The PDK used here is ASAP7 with modified .lib files: the timing, capacitance and power values were changed, while the .lef, .gds and wire RC files are unchanged. All results below are for the modified .lib, and differ from what the original PDK gives.

<file path="config.mk">
export PLATFORM = asap7
export DESIGN_NAME = mbist_march_engine
export DESIGN_NICKNAME = d
export VERILOG_FILES = /design/src/rtl/mbist_march_engine.sv
export SDC_FILE = /design/constraint.sdc
export NUM_CORES = 1
export LEC_CHECK = 0
export BUFFER_PORTS_ARGS = -buffer_cell BUFx2_ASAP7_75t_R
export CAP_MARGIN = 10
export CORE_ASPECT_RATIO = 0.8
export CORE_MARGIN = 3
export CORE_UTILIZATION = 40
export CORNER = TC
export DETAILED_ROUTE_END_ITERATION = 8
export PLACE_DENSITY = 0.71
export SYNTH_ARGS = -nofsm -noshare
export SYNTH_HDL_FRONTEND = slang
export SYNTH_SLANG_ARGS = --single-unit
export TC_NLDM_LIB_FILES = /design/modified/asap7sc7p5t_AO_RVT_TT_nldm_211120.lib /design/modified/asap7sc7p5t_INVBUF_RVT_TT_nldm_220122.lib /design/modified/asap7sc7p5t_OA_RVT_TT_nldm_211120.lib /design/modified/asap7sc7p5t_SIMPLE_RVT_TT_nldm_211120.lib /design/modified/asap7sc7p5t_SEQ_RVT_TT_nldm_220123.lib
</file>
<file path="constraint.sdc">
# times in ps, capacitances in fF
create_clock -name clk -period 378 [get_ports clk]
set_input_delay 94.5 -clock clk [delete_from_list [all_inputs] [get_ports clk]]
set_output_delay 94.5 -clock clk [all_outputs]
set_load 3 [all_outputs]
</file>
<file path="src/rtl/mbist_march_engine.sv">
// mbist_march_engine
//   Memory BIST controller running March Y or March C- over a 2**AW x DW
//   single-port memory, using a programmable data background. It records
//   the first failing read and keeps a saturating count of all miscompares.
// Ports
//   clk, rst (sync, active-low)   clock and reset
//   start, alg_sel, bg_pattern    test request; algorithm and background are
//                                 sampled together with an accepted start
//   busy, done, pass              handshake and overall result
//   mem_addr/we/re/wdata/rdata    direct drive of the memory macro port
//   fail_valid/addr/elem/exp/act  first miscompare record (sticky)
//   fail_cnt                      total miscompares, saturating
module mbist_march_engine #(
  parameter int DW     = 8,
  parameter int AW     = 4,
  parameter int RD_LAT = 1,
  parameter int FCW    = 8
) (
  input  logic          clk,
  input  logic          rst,
  input  logic          start,
  input  logic          alg_sel,
  input  logic [DW-1:0] bg_pattern,
  output logic          busy,
  output logic          done,
  output logic          pass,
  output logic [AW-1:0] mem_addr,
  output logic          mem_we,
  output logic          mem_re,
  output logic [DW-1:0] mem_wdata,
  input  logic [DW-1:0] mem_rdata,
  output logic          fail_valid,
  output logic [AW-1:0] fail_addr,
  output logic [2:0]    fail_elem,
  output logic [DW-1:0] fail_exp,
  output logic [DW-1:0] fail_act,
  output logic [FCW-1:0] fail_cnt
);

  typedef enum logic [1:0] {IDLE, RUN, DRAIN, DONE} state_t;

  state_t state_reg, state_next;

  // Number of operations applied at each address of an element.
  function automatic logic [1:0] elem_len(input logic alg, input logic [2:0] e);
    if (!alg) return (e == 3'd1 || e == 3'd2) ? 2'd3 : 2'd1;
    else      return (e == 3'd0 || e == 3'd5) ? 2'd1 : 2'd2;
  endfunction

  function automatic logic elem_down(input logic alg, input logic [2:0] e);
    if (!alg) return (e == 3'd2);
    else      return (e == 3'd3 || e == 3'd4);
  endfunction

  // Returns {is_write, uses_inverted_background}.
  function automatic logic [1:0] op_kind(input logic alg, input logic [2:0] e,
                                         input logic [1:0] o);
    logic [1:0] k;
    k = 2'b00;
    if (e == 3'd0) begin
      k = 2'b10;
    end else if (!alg) begin
      // E1 = r0,w1,r1 ; E2 = r1,w0,r0 ; E3 = r0
      case (o)
        2'd0:    k = (e == 3'd2) ? 2'b01 : 2'b00;
        2'd1:    k = (e == 3'd1) ? 2'b11 : 2'b10;
        default: k = (e == 3'd1) ? 2'b01 : 2'b00;
      endcase
    end else begin
      // Odd elements r0,w1 ; even elements r1,w0 ; final element r0
      if (e == 3'd5)  k = 2'b00;
      else if (e[0])  k = (o == 2'd0) ? 2'b00 : 2'b11;
      else            k = (o == 2'd0) ? 2'b01 : 2'b10;
    end
    return k;
  endfunction

  logic          alg_reg;
  logic [DW-1:0] bg_reg;
  logic [2:0]    elem_reg;
  logic [1:0]    op_reg;
  logic [AW-1:0] addr_reg;
  logic          seq_end_reg;
  logic [2:0]    drain_cnt_reg;
  logic [2:0]    bus_elem_reg;
  logic [DW-1:0] bus_exp_reg;

  logic          accept, issue, iss_alg, iss_down, addr_end, end_next;
  logic [DW-1:0] iss_bg, iss_data;
  logic [2:0]    iss_elem, last_elem, pos_elem_next;
  logic [1:0]    iss_op, iss_len, iss_kind, pos_op_next;
  logic [AW-1:0] iss_addr, pos_addr_next;

  // The op issued at the accepting edge comes straight from the inputs so
  // that it reaches the bus in the very next cycle.
  always_comb begin
    accept    = start && (state_reg == IDLE || state_reg == DONE);
    issue     = accept || (state_reg == RUN && !seq_end_reg);
    iss_alg   = accept ? alg_sel    : alg_reg;
    iss_bg    = accept ? bg_pattern : bg_reg;
    iss_elem  = accept ? 3'd0       : elem_reg;
    iss_op    = accept ? 2'd0       : op_reg;
    iss_addr  = accept ? '0         : addr_reg;
    iss_len   = elem_len(iss_alg, iss_elem);
    iss_down  = elem_down(iss_alg, iss_elem);
    iss_kind  = op_kind(iss_alg, iss_elem, iss_op);
    iss_data  = iss_kind[0] ? ~iss_bg : iss_bg;
    last_elem = iss_alg ? 3'd5 : 3'd3;
    addr_end  = iss_down ? (iss_addr == '0) : (iss_addr == '1);

    pos_elem_next = iss_elem;
    pos_op_next   = iss_op + 2'd1;
    pos_addr_next = iss_addr;
    end_next      = 1'b0;
    if (iss_op == iss_len - 2'd1) begin
      pos_op_next = 2'd0;
      if (addr_end) begin
        if (iss_elem == last_elem) begin
          end_next = 1'b1;
        end else begin
          pos_elem_next = iss_elem + 3'd1;
          pos_addr_next = elem_down(iss_alg, iss_elem + 3'd1) ? '1 : '0;
        end
      end else begin
        pos_addr_next = iss_down ? iss_addr - AW'(1) : iss_addr + AW'(1);
      end
    end
  end

  always_comb begin
    state_next = state_reg;
    case (state_reg)
      IDLE, DONE: if (accept) state_next = RUN;
      RUN:        if (seq_end_reg) state_next = DRAIN;
      DRAIN:      if (drain_cnt_reg == 3'(RD_LAT)) state_next = DONE;
      default:    state_next = IDLE;
    endcase
  end

  always_ff @(posedge clk) begin
    if (!rst) begin
      state_reg     <= IDLE;
      alg_reg       <= 1'b0;
      bg_reg        <= '0;
      elem_reg      <= 3'd0;
      op_reg        <= 2'd0;
      addr_reg      <= '0;
      seq_end_reg   <= 1'b0;
      drain_cnt_reg <= 3'd0;
      bus_elem_reg  <= 3'd0;
      bus_exp_reg   <= '0;
      mem_addr      <= '0;
      mem_we        <= 1'b0;
      mem_re        <= 1'b0;
      mem_wdata     <= '0;
    end else begin
      state_reg     <= state_next;
      drain_cnt_reg <= (state_reg == DRAIN) ? drain_cnt_reg + 3'd1 : 3'd0;
      if (accept) begin
        alg_reg <= alg_sel;
        bg_reg  <= bg_pattern;
      end
      if (issue) begin
        mem_we       <= iss_kind[1];
        mem_re       <= ~iss_kind[1];
        mem_addr     <= iss_addr;
        if (iss_kind[1]) mem_wdata <= iss_data;
        bus_elem_reg <= iss_elem;
        bus_exp_reg  <= iss_data;
        elem_reg     <= pos_elem_next;
        op_reg       <= pos_op_next;
        addr_reg     <= pos_addr_next;
        seq_end_reg  <= end_next;
      end else begin
        mem_we <= 1'b0;
        mem_re <= 1'b0;
      end
    end
  end

  // Read tag pipeline: stage RD_LAT-1 lines up with valid mem_rdata.
  for (genvar gi = 0; gi < RD_LAT; gi++) begin : g_stage
    logic          vld;
    logic [AW-1:0] addr;
    logic [2:0]    elem;
    logic [DW-1:0] xdata;
    if (gi == 0) begin : g_head
      always_ff @(posedge clk) begin
        if (!rst) begin
          vld <= 1'b0; addr <= '0; elem <= 3'd0; xdata <= '0;
        end else begin
          vld <= mem_re; addr <= mem_addr; elem <= bus_elem_reg; xdata <= bus_exp_reg;
        end
      end
    end else begin : g_tail
      always_ff @(posedge clk) begin
        if (!rst) begin
          vld <= 1'b0; addr <= '0; elem <= 3'd0; xdata <= '0;
        end else begin
          vld   <= g_stage[gi-1].vld;
          addr  <= g_stage[gi-1].addr;
          elem  <= g_stage[gi-1].elem;
          xdata <= g_stage[gi-1].xdata;
        end
      end
    end
  end

  logic cmp_fail;
  assign cmp_fail = g_stage[RD_LAT-1].vld && (mem_rdata != g_stage[RD_LAT-1].xdata);

  always_ff @(posedge clk) begin
    if (!rst || accept) begin
      fail_valid <= 1'b0;
      fail_addr  <= '0;
      fail_elem  <= 3'd0;
      fail_exp   <= '0;
      fail_act   <= '0;
      fail_cnt   <= '0;
    end else if (cmp_fail) begin
      if (!fail_valid) begin
        fail_valid <= 1'b1;
        fail_addr  <= g_stage[RD_LAT-1].addr;
        fail_elem  <= g_stage[RD_LAT-1].elem;
        fail_exp   <= g_stage[RD_LAT-1].xdata;
        fail_act   <= mem_rdata;
      end
      if (fail_cnt != '1) fail_cnt <= fail_cnt + FCW'(1);
    end
  end

  assign busy = (state_reg == RUN) || (state_reg == DRAIN);
  assign done = (state_reg == DONE);
  assign pass = done && !fail_valid;

endmodule
</file>
<file path="asap7_excerpts/config.mk">
# From asap7/config.mk (excerpt)
# A value set with ?= is a default, which the design's own settings replace.
export DONT_USE_CELLS          = *x1p*_ASAP7* *xp*_ASAP7*
export DONT_USE_CELLS          += SDF* ICG*
export IO_PLACER_H             ?= M4
export IO_PLACER_V             ?= M5
export MIN_ROUTING_LAYER       ?= M2
export MIN_CLK_ROUTING_LAYER   ?= M4
export MAX_ROUTING_LAYER       ?= M7
</file>
<file path="asap7_excerpts/tech.lef">
# From asap7/lef/asap7_tech_1x_201209.lef (excerpt)
LAYER M1
  TYPE ROUTING ;
  DIRECTION VERTICAL ;
  PITCH 0.036 ;
  WIDTH 0.018 ;
END M1
LAYER M2
  TYPE ROUTING ;
  DIRECTION HORIZONTAL ;
  WIDTH 0.018 ;
  PITCH 0.045 0.036 ;
END M2
LAYER M3
  TYPE ROUTING ;
  DIRECTION VERTICAL ;
  PITCH 0.036 ;
  WIDTH 0.018 ;
END M3
LAYER M4
  TYPE ROUTING ;
  DIRECTION HORIZONTAL ;
  PITCH 0.048 ;
  WIDTH 0.024 ;
END M4
LAYER M5
  TYPE ROUTING ;
  DIRECTION VERTICAL ;
  PITCH 0.048 ;
  WIDTH 0.024 ;
END M5
LAYER M6
  TYPE ROUTING ;
  DIRECTION HORIZONTAL ;
  PITCH 0.064 ;
  WIDTH 0.032 ;
END M6
LAYER M7
  TYPE ROUTING ;
  DIRECTION VERTICAL ;
  PITCH 0.064 ;
  WIDTH 0.032 ;
  TYPE ROUTING ;
  DIRECTION VERTICAL ;
END M7
# From asap7/lef/asap7sc7p5t_28_R_1x_220121a.lef (excerpt)
SITE asap7sc7p5t
  CLASS CORE ;
  SIZE 0.054 BY 0.270 ;
END asap7sc7p5t
</file>
<file path="asap7_excerpts/setRC.tcl">
# From asap7/setRC.tcl (excerpt)
# Resistance in kohm and capacitance in fF, per um of wire. Final timing uses extracted values instead.
set_layer_rc -layer M2 -resistance 4.62311E-02 -capacitance 1.84542E-01
set_layer_rc -layer M3 -resistance 3.63251E-02 -capacitance 1.53955E-01
set_layer_rc -layer M4 -resistance 2.03083E-02 -capacitance 1.89434E-01
set_layer_rc -layer M5 -resistance 1.93005E-02 -capacitance 1.71593E-01
set_layer_rc -layer M6 -resistance 1.18619E-02 -capacitance 1.76146E-01
set_layer_rc -layer M7 -resistance 1.25311E-02 -capacitance 1.47030E-01
set_wire_rc -signal -resistance 3.23151E-02 -capacitance 1.73323E-01
set_wire_rc -clock -resistance 5.13971E-02 -capacitance 1.44549E-01
</file>
<file path="asap7_excerpts/modified/cells.lib">
/* modified .lib (not the original values) */
/* An excerpt, not the whole library; the values are the modified ones that the flow read. Cells:
   for some kinds of gate, the type with the most total area after synthesis (run 1). Some cells of
   the worst setup path after synthesis (run 1) are included. Delay tables are given for some arcs
   of that path, cut to the rows and columns near its slews and loads. Where several tables fit an
   arc's edges, the slowest sets its delay; tables that set no delay on this path are left out. The
   other tables are samples, cut to their first index points. All files have the units and
   conditions of the first. Other cells, attributes and tables are omitted. */
/* /design/modified/asap7sc7p5t_AO_RVT_TT_nldm_211120.lib (modified) */
library (asap7sc7p5t_AO_RVT_TT_nldm_211120) {
  delay_model : table_lookup;
  capacitive_load_unit (1,ff);
  leakage_power_unit : "1pW";
  time_unit : "1ps";
  voltage_unit : "1V";
  nom_voltage : 0.7;
  lu_table_template (delay_template_7x7_x1) {
    variable_1 : input_net_transition;
    variable_2 : total_output_net_capacitance;
  }
  cell (AO21x1_ASAP7_75t_R) {
    area : 0.08748;
    leakage_power () {
      value : 175.933;
    }
    pin (Y) {
      direction : output;
      function : "(A1 * A2) + (B)";
      timing () {
        related_pin : "B";
        timing_sense : positive_unate;
        timing_type : combinational;
        when : "(!A1 * A2)";
        cell_fall (delay_template_7x7_x1) {
          index_1 ("10, 20");
          index_2 ("2.88, 5.76");
          values ( \
            "36.4481, 48.0613", \
            "39.505, 51.1268" \
          );
        }
      }
    }
    pin (A1) {
      direction : input;
      capacitance : 0.594947;
    }
    pin (A2) {
      direction : input;
      capacitance : 0.609921;
    }
    pin (B) {
      direction : input;
      capacitance : 0.610689;
    }
  }
}
/* /design/modified/asap7sc7p5t_INVBUF_RVT_TT_nldm_220122.lib (modified) */
library (asap7sc7p5t_INVBUF_RVT_TT_nldm_211120) {
  lu_table_template (delay_template_7x7_x1) {
    variable_1 : input_net_transition;
    variable_2 : total_output_net_capacitance;
  }
  power_lut_template (power_template_7x7_x1) {
    variable_1 : input_transition_time;
    variable_2 : total_output_net_capacitance;
  }
  cell (BUFx2_ASAP7_75t_R) {
    area : 0.0729;
    leakage_power () {
      value : 379.264;
    }
    pin (Y) {
      direction : output;
      function : "A";
      timing () {
        related_pin : "A";
        timing_sense : positive_unate;
        timing_type : combinational;
        cell_fall (delay_template_7x7_x1) {
          index_1 ("5, 10, 20, 40, 80, 160");
          index_2 ("1.44, 2.88, 5.76, 11.52, 23.04");
          values ( \
            "21.7934, 25.3909, 31.601, 43.0213, 65.2466", \
            "23.7821, 27.4051, 33.616, 45.0368, 67.3028", \
            "28.1245, 31.6465, 37.7783, 49.3195, 71.5746", \
            "35.7201, 39.4375, 45.6727, 57.1396, 79.2956", \
            "46.1977, 50.2027, 56.7589, 68.3496, 90.6977", \
            "60.7025, 65.1417, 72.1728, 84.0564, 106.379" \
          );
        }
      }
      internal_power () {
        related_pin : "A";
        rise_power (power_template_7x7_x1) {
          index_1 ("5, 10, 20");
          index_2 ("1.44, 2.88, 5.76");
          values ( \
            "0.194648, 0.203956, 0.212362", \
            "0.190566, 0.199101, 0.20862", \
            "0.182068, 0.187517, 0.193629" \
          );
        }
      }
    }
    pin (A) {
      direction : input;
      capacitance : 0.609078;
    }
  }
  cell (INVx1_ASAP7_75t_R) {
    area : 0.04374;
    leakage_power () {
      value : 75.715;
    }
    pin (Y) {
      direction : output;
      function : "!A";
      timing () {
        related_pin : "A";
        timing_sense : negative_unate;
        timing_type : combinational;
        cell_rise (delay_template_7x7_x1) {
          index_1 ("5, 10");
          index_2 ("0.72, 1.44");
          values ( \
            "8.42672, 12.0063", \
            "10.6132, 14.1714" \
          );
        }
      }
    }
    pin (A) {
      direction : input;
      capacitance : 0.595131;
    }
  }
}
/* /design/modified/asap7sc7p5t_OA_RVT_TT_nldm_211120.lib (modified) */
library (asap7sc7p5t_OA_RVT_TT_nldm_211120) {
  lu_table_template (delay_template_7x7_x1) {
    variable_1 : input_net_transition;
    variable_2 : total_output_net_capacitance;
  }
  power_lut_template (power_template_7x7_x1) {
    variable_1 : input_transition_time;
    variable_2 : total_output_net_capacitance;
  }
  cell (OA211x2_ASAP7_75t_R) {
    area : 0.11664;
    leakage_power () {
      value : 339.074;
    }
    pin (Y) {
      direction : output;
      function : "(A1 * B * C) + (A2 * B * C)";
      internal_power () {
        related_pin : "C";
        when : "(!A1 * A2 * B)";
        rise_power (power_template_7x7_x1) {
          index_1 ("5, 10");
          index_2 ("1.44, 2.88, 5.76");
          values ( \
            "0.120418, 0.124373, 0.129427", \
            "0.119156, 0.123201, 0.128602" \
          );
        }
      }
    }
    pin (A1) {
      direction : input;
      capacitance : 0.468568;
    }
    pin (A2) {
      direction : input;
      capacitance : 0.496232;
    }
    pin (B) {
      direction : input;
      capacitance : 0.37806;
    }
    pin (C) {
      direction : input;
      capacitance : 0.388276;
    }
  }
  cell (OAI21x1_ASAP7_75t_R) {
    area : 0.11664;
    pin (Y) {
      direction : output;
      function : "(!A1 * !A2) + (!B)";
      timing () {
        related_pin : "B";
        timing_sense : negative_unate;
        timing_type : combinational;
        when : "(!A1 * A2)";
        cell_rise (delay_template_7x7_x1) {
          index_1 ("5, 10, 20");
          index_2 ("0.72, 1.44, 2.88");
          values ( \
            "5.76602, 7.23401, 10.1506", \
            "7.45048, 9.04086, 11.8984", \
            "9.85919, 12.031, 15.5705" \
          );
        }
      }
    }
    pin (A1) {
      direction : input;
      capacitance : 1.0679;
    }
    pin (A2) {
      direction : input;
      capacitance : 0.914397;
    }
    pin (B) {
      direction : input;
      capacitance : 1.20066;
    }
  }
}
/* /design/modified/asap7sc7p5t_SIMPLE_RVT_TT_nldm_211120.lib (modified) */
library (asap7sc7p5t_SIMPLE_RVT_TT_nldm_211120) {
  lu_table_template (delay_template_7x7_x1) {
    variable_1 : input_net_transition;
    variable_2 : total_output_net_capacitance;
  }
  cell (AND2x2_ASAP7_75t_R) {
    area : 0.08748;
    leakage_power () {
      value : 230.67;
    }
    pin (Y) {
      direction : output;
      function : "(A * B)";
    }
    pin (A) {
      direction : input;
      capacitance : 0.497826;
    }
    pin (B) {
      direction : input;
      capacitance : 0.542112;
    }
  }
  cell (AND3x1_ASAP7_75t_R) {
    area : 0.08748;
    pin (Y) {
      direction : output;
      function : "(A * B * C)";
      timing () {
        related_pin : "C";
        timing_sense : positive_unate;
        timing_type : combinational;
        cell_fall (delay_template_7x7_x1) {
          index_1 ("20, 40, 80");
          index_2 ("1.44, 2.88, 5.76");
          values ( \
            "15.7595, 19.1181, 25.5653", \
            "19.5669, 23.0113, 29.4795", \
            "24.8084, 28.2699, 34.7572" \
          );
        }
      }
    }
    pin (A) {
      direction : input;
      capacitance : 0.607448;
    }
    pin (B) {
      direction : input;
      capacitance : 0.569605;
    }
    pin (C) {
      direction : input;
      capacitance : 0.568859;
    }
  }
  cell (FAx1_ASAP7_75t_R) {
    area : 0.20412;
    leakage_power () {
      value : 409.525;
    }
    pin (CON) {
      direction : output;
      function : "(!A * !B) + (!A * !CI) + (!B * !CI)";
      timing () {
        related_pin : "A";
        timing_sense : negative_unate;
        timing_type : combinational;
        cell_rise (delay_template_7x7_x1) {
          index_1 ("5, 10");
          index_2 ("0.72, 1.44, 2.88");
          values ( \
            "18.8464, 24.3749, 35.3715", \
            "20.4163, 25.9976, 36.9807" \
          );
        }
      }
    }
    pin (SN) {
      direction : output;
      function : "(A * B * !CI) + (A * !B * CI) + (!A * B * CI) + (!A * !B * !CI)";
    }
    pin (A) {
      direction : input;
      capacitance : 1.93658;
    }
    pin (B) {
      direction : input;
      capacitance : 2.11651;
    }
    pin (CI) {
      direction : input;
      capacitance : 1.58413;
    }
  }
  cell (NAND2x1_ASAP7_75t_R) {
    area : 0.08748;
    leakage_power () {
      value : 189.77;
    }
    pin (Y) {
      direction : output;
      function : "(!A) + (!B)";
      timing () {
        related_pin : "A";
        timing_sense : negative_unate;
        timing_type : combinational;
        cell_rise (delay_template_7x7_x1) {
          index_1 ("5, 10");
          index_2 ("0.72, 1.44");
          values ( \
            "7.8866, 10.1394", \
            "9.1903, 11.517" \
          );
        }
      }
    }
    pin (A) {
      direction : input;
      capacitance : 0.901067;
    }
    pin (B) {
      direction : input;
      capacitance : 0.901201;
    }
  }
  cell (NOR2x1_ASAP7_75t_R) {
    area : 0.08748;
    leakage_power () {
      value : 232.238;
    }
    pin (Y) {
      direction : output;
      function : "(!A * !B)";
      timing () {
        related_pin : "A";
        timing_sense : negative_unate;
        timing_type : combinational;
        cell_rise (delay_template_7x7_x1) {
          index_1 ("5, 10");
          index_2 ("0.72, 1.44, 2.88");
          values ( \
            "9.49606, 12.3667, 18.0219", \
            "11.0345, 13.9278, 19.6124" \
          );
        }
      }
    }
    pin (A) {
      direction : input;
      capacitance : 1.13154;
    }
    pin (B) {
      direction : input;
      capacitance : 1.14941;
    }
  }
  cell (OR3x1_ASAP7_75t_R) {
    area : 0.08748;
    leakage_power () {
      value : 148.18;
    }
    pin (Y) {
      direction : output;
      function : "(A) + (B) + (C)";
      timing () {
        related_pin : "C";
        timing_sense : positive_unate;
        timing_type : combinational;
        cell_fall (delay_template_7x7_x1) {
          index_1 ("10, 20, 40");
          index_2 ("0.72, 1.44, 2.88");
          values ( \
            "33.7258, 37.8981, 44.8004", \
            "36.1485, 40.315, 47.1887", \
            "40.4265, 44.634, 51.5553" \
          );
        }
      }
    }
    pin (A) {
      direction : input;
      capacitance : 0.67432;
    }
    pin (B) {
      direction : input;
      capacitance : 0.630491;
    }
    pin (C) {
      direction : input;
      capacitance : 0.630817;
    }
  }
  cell (XNOR2x2_ASAP7_75t_R) {
    area : 0.16038;
    leakage_power () {
      value : 612.631;
    }
    pin (Y) {
      direction : output;
      function : "(A * B) + (!A * !B)";
      timing () {
        related_pin : "A";
        timing_sense : positive_unate;
        timing_type : combinational;
        when : "B";
        cell_rise (delay_template_7x7_x1) {
          index_1 ("5, 10");
          index_2 ("1.44, 2.88");
          values ( \
            "15.194, 17.7582", \
            "15.9951, 18.559" \
          );
        }
      }
    }
    pin (A) {
      direction : input;
      capacitance : 1.13801;
    }
    pin (B) {
      direction : input;
      capacitance : 1.10021;
    }
  }
}
/* /design/modified/asap7sc7p5t_SEQ_RVT_TT_nldm_220123.lib (modified) */
library (asap7sc7p5t_SEQ_RVT_TT_nldm_220123) {
  lu_table_template (delay_template_7x7) {
    variable_1 : input_net_transition;
    variable_2 : total_output_net_capacitance;
  }
  power_lut_template (passive_power_template_7x1) {
    variable_1 : input_transition_time;
  }
  cell (DFFHQNx1_ASAP7_75t_R) {
    area : 0.2916;
    leakage_power () {
      value : 312.442;
    }
    pin (QN) {
      direction : output;
      function : "IQN";
      timing () {
        related_pin : "CLK";
        timing_sense : non_unate;
        timing_type : rising_edge;
        cell_rise (delay_template_7x7) {
          index_1 ("5, 10");
          index_2 ("0.72, 1.44, 2.88");
          values ( \
            "33.7576, 37.2661, 42.9803", \
            "35.0001, 38.5126, 44.228" \
          );
        }
      }
    }
    pin (CLK) {
      direction : input;
      capacitance : 0.427262;
      internal_power () {
        when : "(!D * !QN)";
        fall_power (passive_power_template_7x1) {
          index_1 ("5, 10, 20");
          values ( \
            "0.430378, 0.427804, 0.423379" \
          );
        }
      }
    }
    pin (D) {
      direction : input;
      capacitance : 0.50294;
    }
    ff (IQN,IQNN) {
      clocked_on : "CLK";
      next_state : "!D";
    }
  }
}
</file>
The following results are with the modified .lib, not the original.
The excerpt's cells in the synthesized netlist (run 1):

Cells by type
* DFFHQNx1: number 97, total area 28.285 µm²
* OA211x2: number 36, total area 4.199 µm²
* BUFx2: number 55, total area 4.010 µm²
* AO21x1: number 39, total area 3.412 µm²
* AND2x2: number 38, total area 3.324 µm²
* INVx1: number 63, total area 2.756 µm²
* NOR2x1: number 26, total area 2.274 µm²
* OR3x1: number 26, total area 2.274 µm²
* NAND2x1: number 24, total area 2.100 µm²
* XNOR2x2: number 13, total area 2.085 µm²
* AND3x1: number 15, total area 1.312 µm²
* OAI21x1: number 8, total area 0.933 µm²
* FAx1: number 1, total area 0.204 µm²
* types not in the excerpt (21): number 89, total area 10.789 µm²
* all cells: number 530, total area 67.957 µm²

Worst setup path after synthesis (run 1), arc by arc:

Ideal clock, no wire load.

* path type: input-to-reg
* arrival at the input port: 94.5 ps

Arcs
* BUFx2: arc A -> Y, edges fall -> fall, slew at the input 0.0 ps, load capacitance 5.40 fF, cell delay 28.8 ps, output arrival 123.3 ps
* AND3x1: arc C -> Y, edges fall -> fall, slew at the input 26.5 ps, load capacitance 1.82 fF, cell delay 17.9 ps, output arrival 141.2 ps
* AO21x1: arc B -> Y, edges fall -> fall, slew at the input 10.7 ps, load capacitance 4.88 fF, cell delay 44.7 ps, output arrival 185.9 ps
* BUFx2: arc A -> Y, edges fall -> fall, slew at the input 43.8 ps, load capacitance 6.32 fF, cell delay 47.8 ps, output arrival 233.8 ps
* BUFx2: arc A -> Y, edges fall -> fall, slew at the input 30.9 ps, load capacitance 5.97 fF, cell delay 42.5 ps, output arrival 276.3 ps
* OR3x1: arc C -> Y, edges fall -> fall, slew at the input 29.1 ps, load capacitance 1.20 fF, cell delay 40.9 ps, output arrival 317.1 ps
* OAI21x1: arc B -> Y, edges fall -> rise, slew at the input 18.4 ps, load capacitance 0.50 fF, cell delay 8.9 ps, output arrival 326.0 ps

* data arrival time: 326.0 ps
* data required time: 363.2 ps
* path slack: 37.2 ps

The following results are with the modified .lib, not the original.
==> impl_metrics.tcl, run 1 <==
set metrics [dict create \
    tns_ps 0 \
    end_kind "flop" \
    synthTopCellsByArea "DFFHQNx1 42%, OA211x2 6.2%, BUFx2 5.9%" \
    cp.arrival_ps 403 \
    die_w_um 20.57 \
    path_cells "XNOR2x1, NAND2x1, OA21x2, AOI22x1, AO21x2, OR4x1, AOI21x1" \
    hold_violations 0 \
    nets 584 \
    synth_top_cell_by_area "DFFHQNx1" \
    synth_comb_area_leader "compound AO/OA/AOI/OAI gates" \
    setup_violations 0 \
    wirelength_um 1325 \
    cts_setup_buffers 0 \
    drt_iter0_markers 107 \
    max_freq_ghz 2.967 \
    dp_hpwl_um 1029 \
    ys_async_sr_fraction 0 \
    grt_usage 0.04344 \
    clockBufferDepth 2 \
    period_needed_ps 337.1 \
    rsz0062_at_grt "false" \
    synth-seq-cells 97 \
    drc 0 \
    maxSlewHeadroom 0.4476 \
    status "finished, final reports clean" \
    syn_to_final_growth_pct 8.153 \
    required_ps 444 \
    powerDensity_mw_per_mm2 7382 \
    grt_pass1_vias 3995 \
    crit_type "reg -> reg" \
    synth_fa_ha_area_frac 0.003004 \
    drive_gt1_frac 0.4056 \
    grt-ovfl-total 0 \
    synthSimpleGateAreaFrac 0.1886 \
    routedWlPerCell_um 2.035 \
    ant_nets 0 \
    fin_skew_ps 5.590 \
    synth_xor_area_frac 0.05921 \
    syn_area_per_cell_um2 0.1282 \
    die_area_um2 363.3 \
    cpMaxStageDelayCell "DFFHQNx1" \
    insertion_delay_ps 80 \
    ctsRootBufferMaster "BUFx4" \
    report.final.slew_viol_count 0 \
    cts_inserted_buffers 9 \
    fin_crit_sh 0.8917 \
    leakage_nw 127.7 \
    vias 4512 \
    max_stage_delay_ps 62 \
    grt_max_degree 54 \
    ys.flop_type "DFFHQNx1" \
    synth_common_cells "97 x DFFHQNx1, 63 x INVx1, 55 x BUFx2" \
    synth_cell_types 34 \
    die_height_um 17.66 \
    utilization 0.4462 \
    worstMarginPinSlew_ps 176.8 \
    hp-class "reg -> reg" \
    grt_pass1_wl_um 2049 \
    ir_drop_v 0.002554 \
    h-tree-depth 3 \
    synth.most_common_cell "DFFHQNx1" \
    yosysSeqAreaShare 0.4162 \
    synth_compound_area_frac 0.2223 \
    synth_nets 551 \
    worstSetupStartpointType "flop" \
    post_cts_resized 0 \
    core_um2 164.7 \
    io_pins 69 \
    std_cell_rows 42 \
    drv_cap 0 \
    first_pass_iters 4 \
    via_per_inst 6.931 \
    cts_tree "built" \
    ys.warnings.count 1 \
    routabilityCongestion 0.5305 \
    critPathMaxFanout 12 \
    fillers 792 \
    clkSinkCount 97 \
    start_util 0.4125 \
    clkSlewWorstSetupHoldPaths_ps 31 \
    diodes 0 \
    synth_top_area_frac 0.4162 \
    cts_hold_buffers 0 \
    portBuffers 68 \
    synth_cells 530 \
    syn-cell-area_um2 67.96 \
]
[metal layers]
layer	vias to the layer above	track usage	wire length, um
M7	-	0	0
M6	0	0	0
M5	0	0.01148	44
M4	42	0.02091	143
M3	264	0.07584	553
M2	2409	0.1037	583
M1	1797	-	-
[layout make-up]
cell class	count	area [um2]	share of cell area
Inverter	64	2.814	0.03829
Sequential cell	97	28.29	0.3848
Clock buffer	9	0.9185	0.01250
Timing Repair Buffer	83	6.444	0.08768
Clock inverter	6	0.4374	0.005951
Multi-Input combinational cell	308	32.15	0.4374
Tap cell	84	2.449	0.03333
[cells by family after synthesis]
group                      count (synthesis)
AOI/OAI and AO/OA                        138
xor gates and xnor gates                  25
adders and majority gates                  1
and+or+nand+nor                          144
buffers and inverters                    125
DFF                                       97
[per-stage QoR]
stage          instance area (um2)  hold WS, ps  std cells  power [mW]  worst slack, ps
2_1_floorplan                67.96        39.44        530      0.3853            37.17
3_3_place_gp                 72.14        40.23        636      0.4031            25.27
3_5_place_dp                 72.14        40.53        636      0.4042            19.80
4_1_cts                      73.50        36.98        651      0.5461            43.35
5_1_grt                      73.50        38.26        651      0.5611            29.80
6_report                     73.50        37.33        651      0.5426            40.93
[worst max-delay path, delay by kind of cell, from the launching register on]
kind,cells,cell delay [ps]
XOR/XNOR,1,38
AND/OR/NAND/NOR,2,85
AO/OA/AOI/OAI,4,135
flip-flops,1,62
[placed cells by master (no fill, tap or decap), types with 2 or more instances in the layout]
master | synthesis | routed
NAND2x1 | 24 | 24
BUFx6f | 3 | 3
AO221x1 | 2 | 2
NOR2x1 | 26 | 26
AND2x2 | 38 | 38
BUFx3 | 3 | 12
AOI211x1 | 4 | 4
INVx3 | 0 | 2
BUFx2 | 55 | 68
OR4x1 | 2 | 2
OA211x2 | 36 | 36
XOR2x2 | 11 | 11
OR3x1 | 26 | 26
AOI21x1 | 7 | 7
AO22x1 | 2 | 2
AO21x1 | 39 | 39
OR2x2 | 5 | 5
INVx1 | 63 | 65
OAI21x1 | 8 | 8
AO32x1 | 8 | 8
BUFx4 | 0 | 9
XNOR2x2 | 13 | 13
OA21x2 | 26 | 26
AND4x1 | 6 | 6
DFFHQNx1 | 97 | 97
AND3x1 | 15 | 15
AOI22x1 | 2 | 2
[worst paths after layout]
kind                  start                  end  slack (ps)  depth (start not counted)
min reg2reg  bus_exp_reg[1]  g_stage[0].xdata[1]          37                          1
max            state_reg[1]          seq_end_reg          41                          7
max reg2reg    state_reg[1]          seq_end_reg          41                          7
min          bus_exp_reg[1]  g_stage[0].xdata[1]          37                          1
[where the power goes]
part           internal [mW]  switching (mW)
clock                 0.0533          0.0954
combinational         0.0622          0.0726
sequential             0.247          0.0123
Power figures use the tool's default switching activity.
==> run 2: changes to the inputs <==
--- a/config.mk
+++ b/config.mk
@@ -5,6 +5,7 @@
 export SDC_FILE = /design/constraint.sdc
 export NUM_CORES = 1
 export LEC_CHECK = 0
+export ABC_AREA = 1
 export BUFFER_PORTS_ARGS = -buffer_cell BUFx2_ASAP7_75t_R
 export CAP_MARGIN = 10
 export CORE_ASPECT_RATIO = 0.8
The following results are with the modified .lib, not the original.
==> impl_metrics.tcl, run 2 <==
set metrics [dict create \
    status "finished, final reports clean" \
    fin_skew_ps 6.459 \
    mostFrequentLayoutCells "97 x DFFHQNx1, 93 x INVx1, 76 x NAND2x1, 68 x BUFx2, 36 x AND2x2" \
    swShare 0.4550 \
    start_util 0.4197 \
    die_height_um 17.85 \
    io_pins 69 \
    portBuffers 68 \
    cts_tree "built" \
    end_kind "flop" \
    worstMarginPinSlew_ps 152.3 \
    vias 4429 \
    h-tree-depth 3 \
    ctsRootBufferMaster "BUFx4" \
    setup_violations 0 \
    worstSetupStartpointType "flop" \
    cts_inserted_buffers 9 \
    max_freq_ghz 2.993 \
    drt_iter0_markers 107 \
    required_ps 448 \
    hold_violations 0 \
    max_stage_delay_ps 57 \
    ys.flop_type "DFFHQNx1" \
    synth_cell_types 33 \
    post-place-ws_ps 9.455 \
    post_cts_resized 0 \
    insertion_delay_ps 81 \
    whs_endpoint "g_stage[0].elem[2]" \
    leakage_nw 129.5 \
    reg2reg_to "addr_reg[1]" \
    die_area_um2 371.3 \
    yosysSeqAreaShare 0.4032 \
    rr_startpoint "state_reg[1]" \
    synth_nets 586 \
    syn_area_per_cell_um2 0.1242 \
    power.share.clock 0.168 \
    ys_async_sr_fraction 0 \
    diodes 0 \
    p_int_mw 0.6382 \
    clkSinkCount 97 \
    drv_cap 0 \
    seqPwrFrac 0.281 \
    rsz0062_at_grt "false" \
    pwr-share-comb 0.551 \
    grt_pass1_vias 4065 \
    cts_hold_buffers 0 \
    drc 0 \
    reg2reg_slack_ps 44 \
    synth_top_area_frac 0.4032 \
    grt-ovfl-total 0 \
    multiInputGateArea_um2 33.83 \
    synth_top_cell_by_area "DFFHQNx1" \
    grt_usage 0.04391 \
    final_common_cell "DFFHQNx1" \
    synth-seq-cells 97 \
    clkSlewWorstSetupHoldPaths_ps 35 \
    synthTopCellsByArea "DFFHQNx1 40%, NAND2x1 9.5%, INVx1 5.8%" \
    grt_pass1_wl_um 2104 \
    via_per_inst 6.345 \
    hp-class "reg -> reg" \
    r2r_cells 12 \
    whs_path_depth 1 \
    critPathMaxFanout 15 \
    worstHoldStart "bus_elem_reg[2]" \
    stdcell_count 698 \
    crit_top_cell "NAND2x1" \
    first_pass_iters 4 \
    regArea_um2 28.29 \
    period_needed_ps 334.1 \
    nets 630 \
    synth_cells 565 \
    syn-cell-area_um2 70.16 \
    report.final.slew_viol_count 0 \
    syn_to_final_growth_pct 9.975 \
    crit_type "reg -> reg" \
    dp_cells 682 \
    synth_common_cells "97 x DFFHQNx1, 93 x INVx1, 76 x NAND2x1" \
    fin_crit_sh 0.8839 \
    maxSlewHeadroom 0.5241 \
    clockBufferDepth 2 \
    grt_max_degree 29 \
    powerDensity_mw_per_mm2 15180 \
    final.setup.worst_slack_ps 43.90 \
    dp_hpwl_um 1090 \
    cpMaxStageDelayCell "DFFHQNx1" \
    ir_drop_v 0.004368 \
    routedWlPerCell_um 1.948 \
    wirelength_um 1360 \
    fillers 844 \
    synth.most_common_cell "DFFHQNx1" \
    core_um2 167.2 \
    cp-startpoint "state_reg[1]" \
    die_w_um 20.81 \
    std_cell_rows 42 \
    p_switching_mw 0.5330 \
    ant_nets 0 \
    cp.arrival_ps 404 \
    routabilityCongestion 0.5582 \
    path_cells "XNOR2x1, NAND2x2, NAND2x1, INVx1, NAND2x1, NAND3x1, NAND2x1, INVx2, FAx1, OAI21x1, NAND2x1, AOI21x1" \
    cts_setup_buffers 0 \
    ys.warnings.count 1 \
    drive_gt1_frac 0.3274 \
    tns_ps 0 \
]
run 2: changes by cell type after synthesis, sizes merged, moves of 12 or more:
cell / delta
OR3: -24
AOI21: +12
OAI21: +12
BUF: -14
INV: +31
OA21: -12
NAND2: +53
AO21: -13
run 2: area by class of cell:
| type | count | share of cell area |
|---|---|---|
| sequential | 97 | 0.3666 |
| tap | 84 | 0.03175 |
| inverter | 95 | 0.05442 |
| clock buffer | 12 | 0.02060 |
| multi-input combinational | 326 | 0.4384 |
| timing repair buffer | 80 | 0.08012 |
| clock inverter | 4 | 0.008125 |
run 2: stage by stage:
stage / hold WS [ps] / cell area (um2) / utilization / power (mW)
floorplan: 39.22 / 70.16 / - / 0.9234
global placement: 40.66 / 74.94 / 0.4483 / 0.9796
detailed placement: 41.01 / 74.94 / 0.4483 / 0.9877
CTS: 35.53 / 77.16 / 0.4615 / 1.179
global route: 38.60 / 77.16 / 0.4615 / 1.224
finish: 36.50 / 77.16 / 0.4615 / 1.171
run 2: how the worst max path moves through the flow:
stage | slack [ps] | to
after floorplan | 56 | fail_act[0]
after global placement | 17 | addr_reg[1]
after detailed placement | 9 | addr_reg[1]
after CTS | 45 | addr_reg[1]
after global routing | 29 | addr_reg[1]
final | 44 | addr_reg[1]
run 2: cell families (layout without fill, tap and decap cells):
kind of cell	count (synthesis)	count (layout)	synth area share
buffers and inverters	142	191	0.1147
AOI/OAI and AO/OA	115	115	0.1787
and+or+nand+nor	187	187	0.2477
xor gates and xnor gates	23	23	0.05278
adders and majority gates	1	1	0.002909
DFF	97	97	0.4032
run 2: metal layers:
layer | vias to the layer above | track usage | wire [um]
M3 | 204 | 0.06919 | 525
M1 | 1848 | - | -
M6 | 0 | 0 | 0
M7 | - | 0 | 0
M4 | 36 | 0.03097 | 196
M2 | 2341 | 0.1055 | 595
M5 | 0 | 0.01130 | 42
run 2: power by group through the flow:
stage                     clock network [mW]  logic, mW  registers [mW]
final                                  0.197      0.645           0.329
after global routing                   0.209      0.683           0.332
after CTS                              0.200      0.650           0.329
after detailed placement                   0      0.647           0.340
after global placement                     0      0.640           0.340
after floorplan                            0      0.587           0.336
run 2: worst max-delay path: cells and delay by family (launching register included):
family                   cells  cell delay [ps]
buffers and inverters        2               48
AO/OA/AOI/OAI                2               34
adder cells (fa/ha/maj)      1               48
flip-flops                   1               57
XOR/XNOR                     1               28
AND/OR/NAND/NOR              6              102
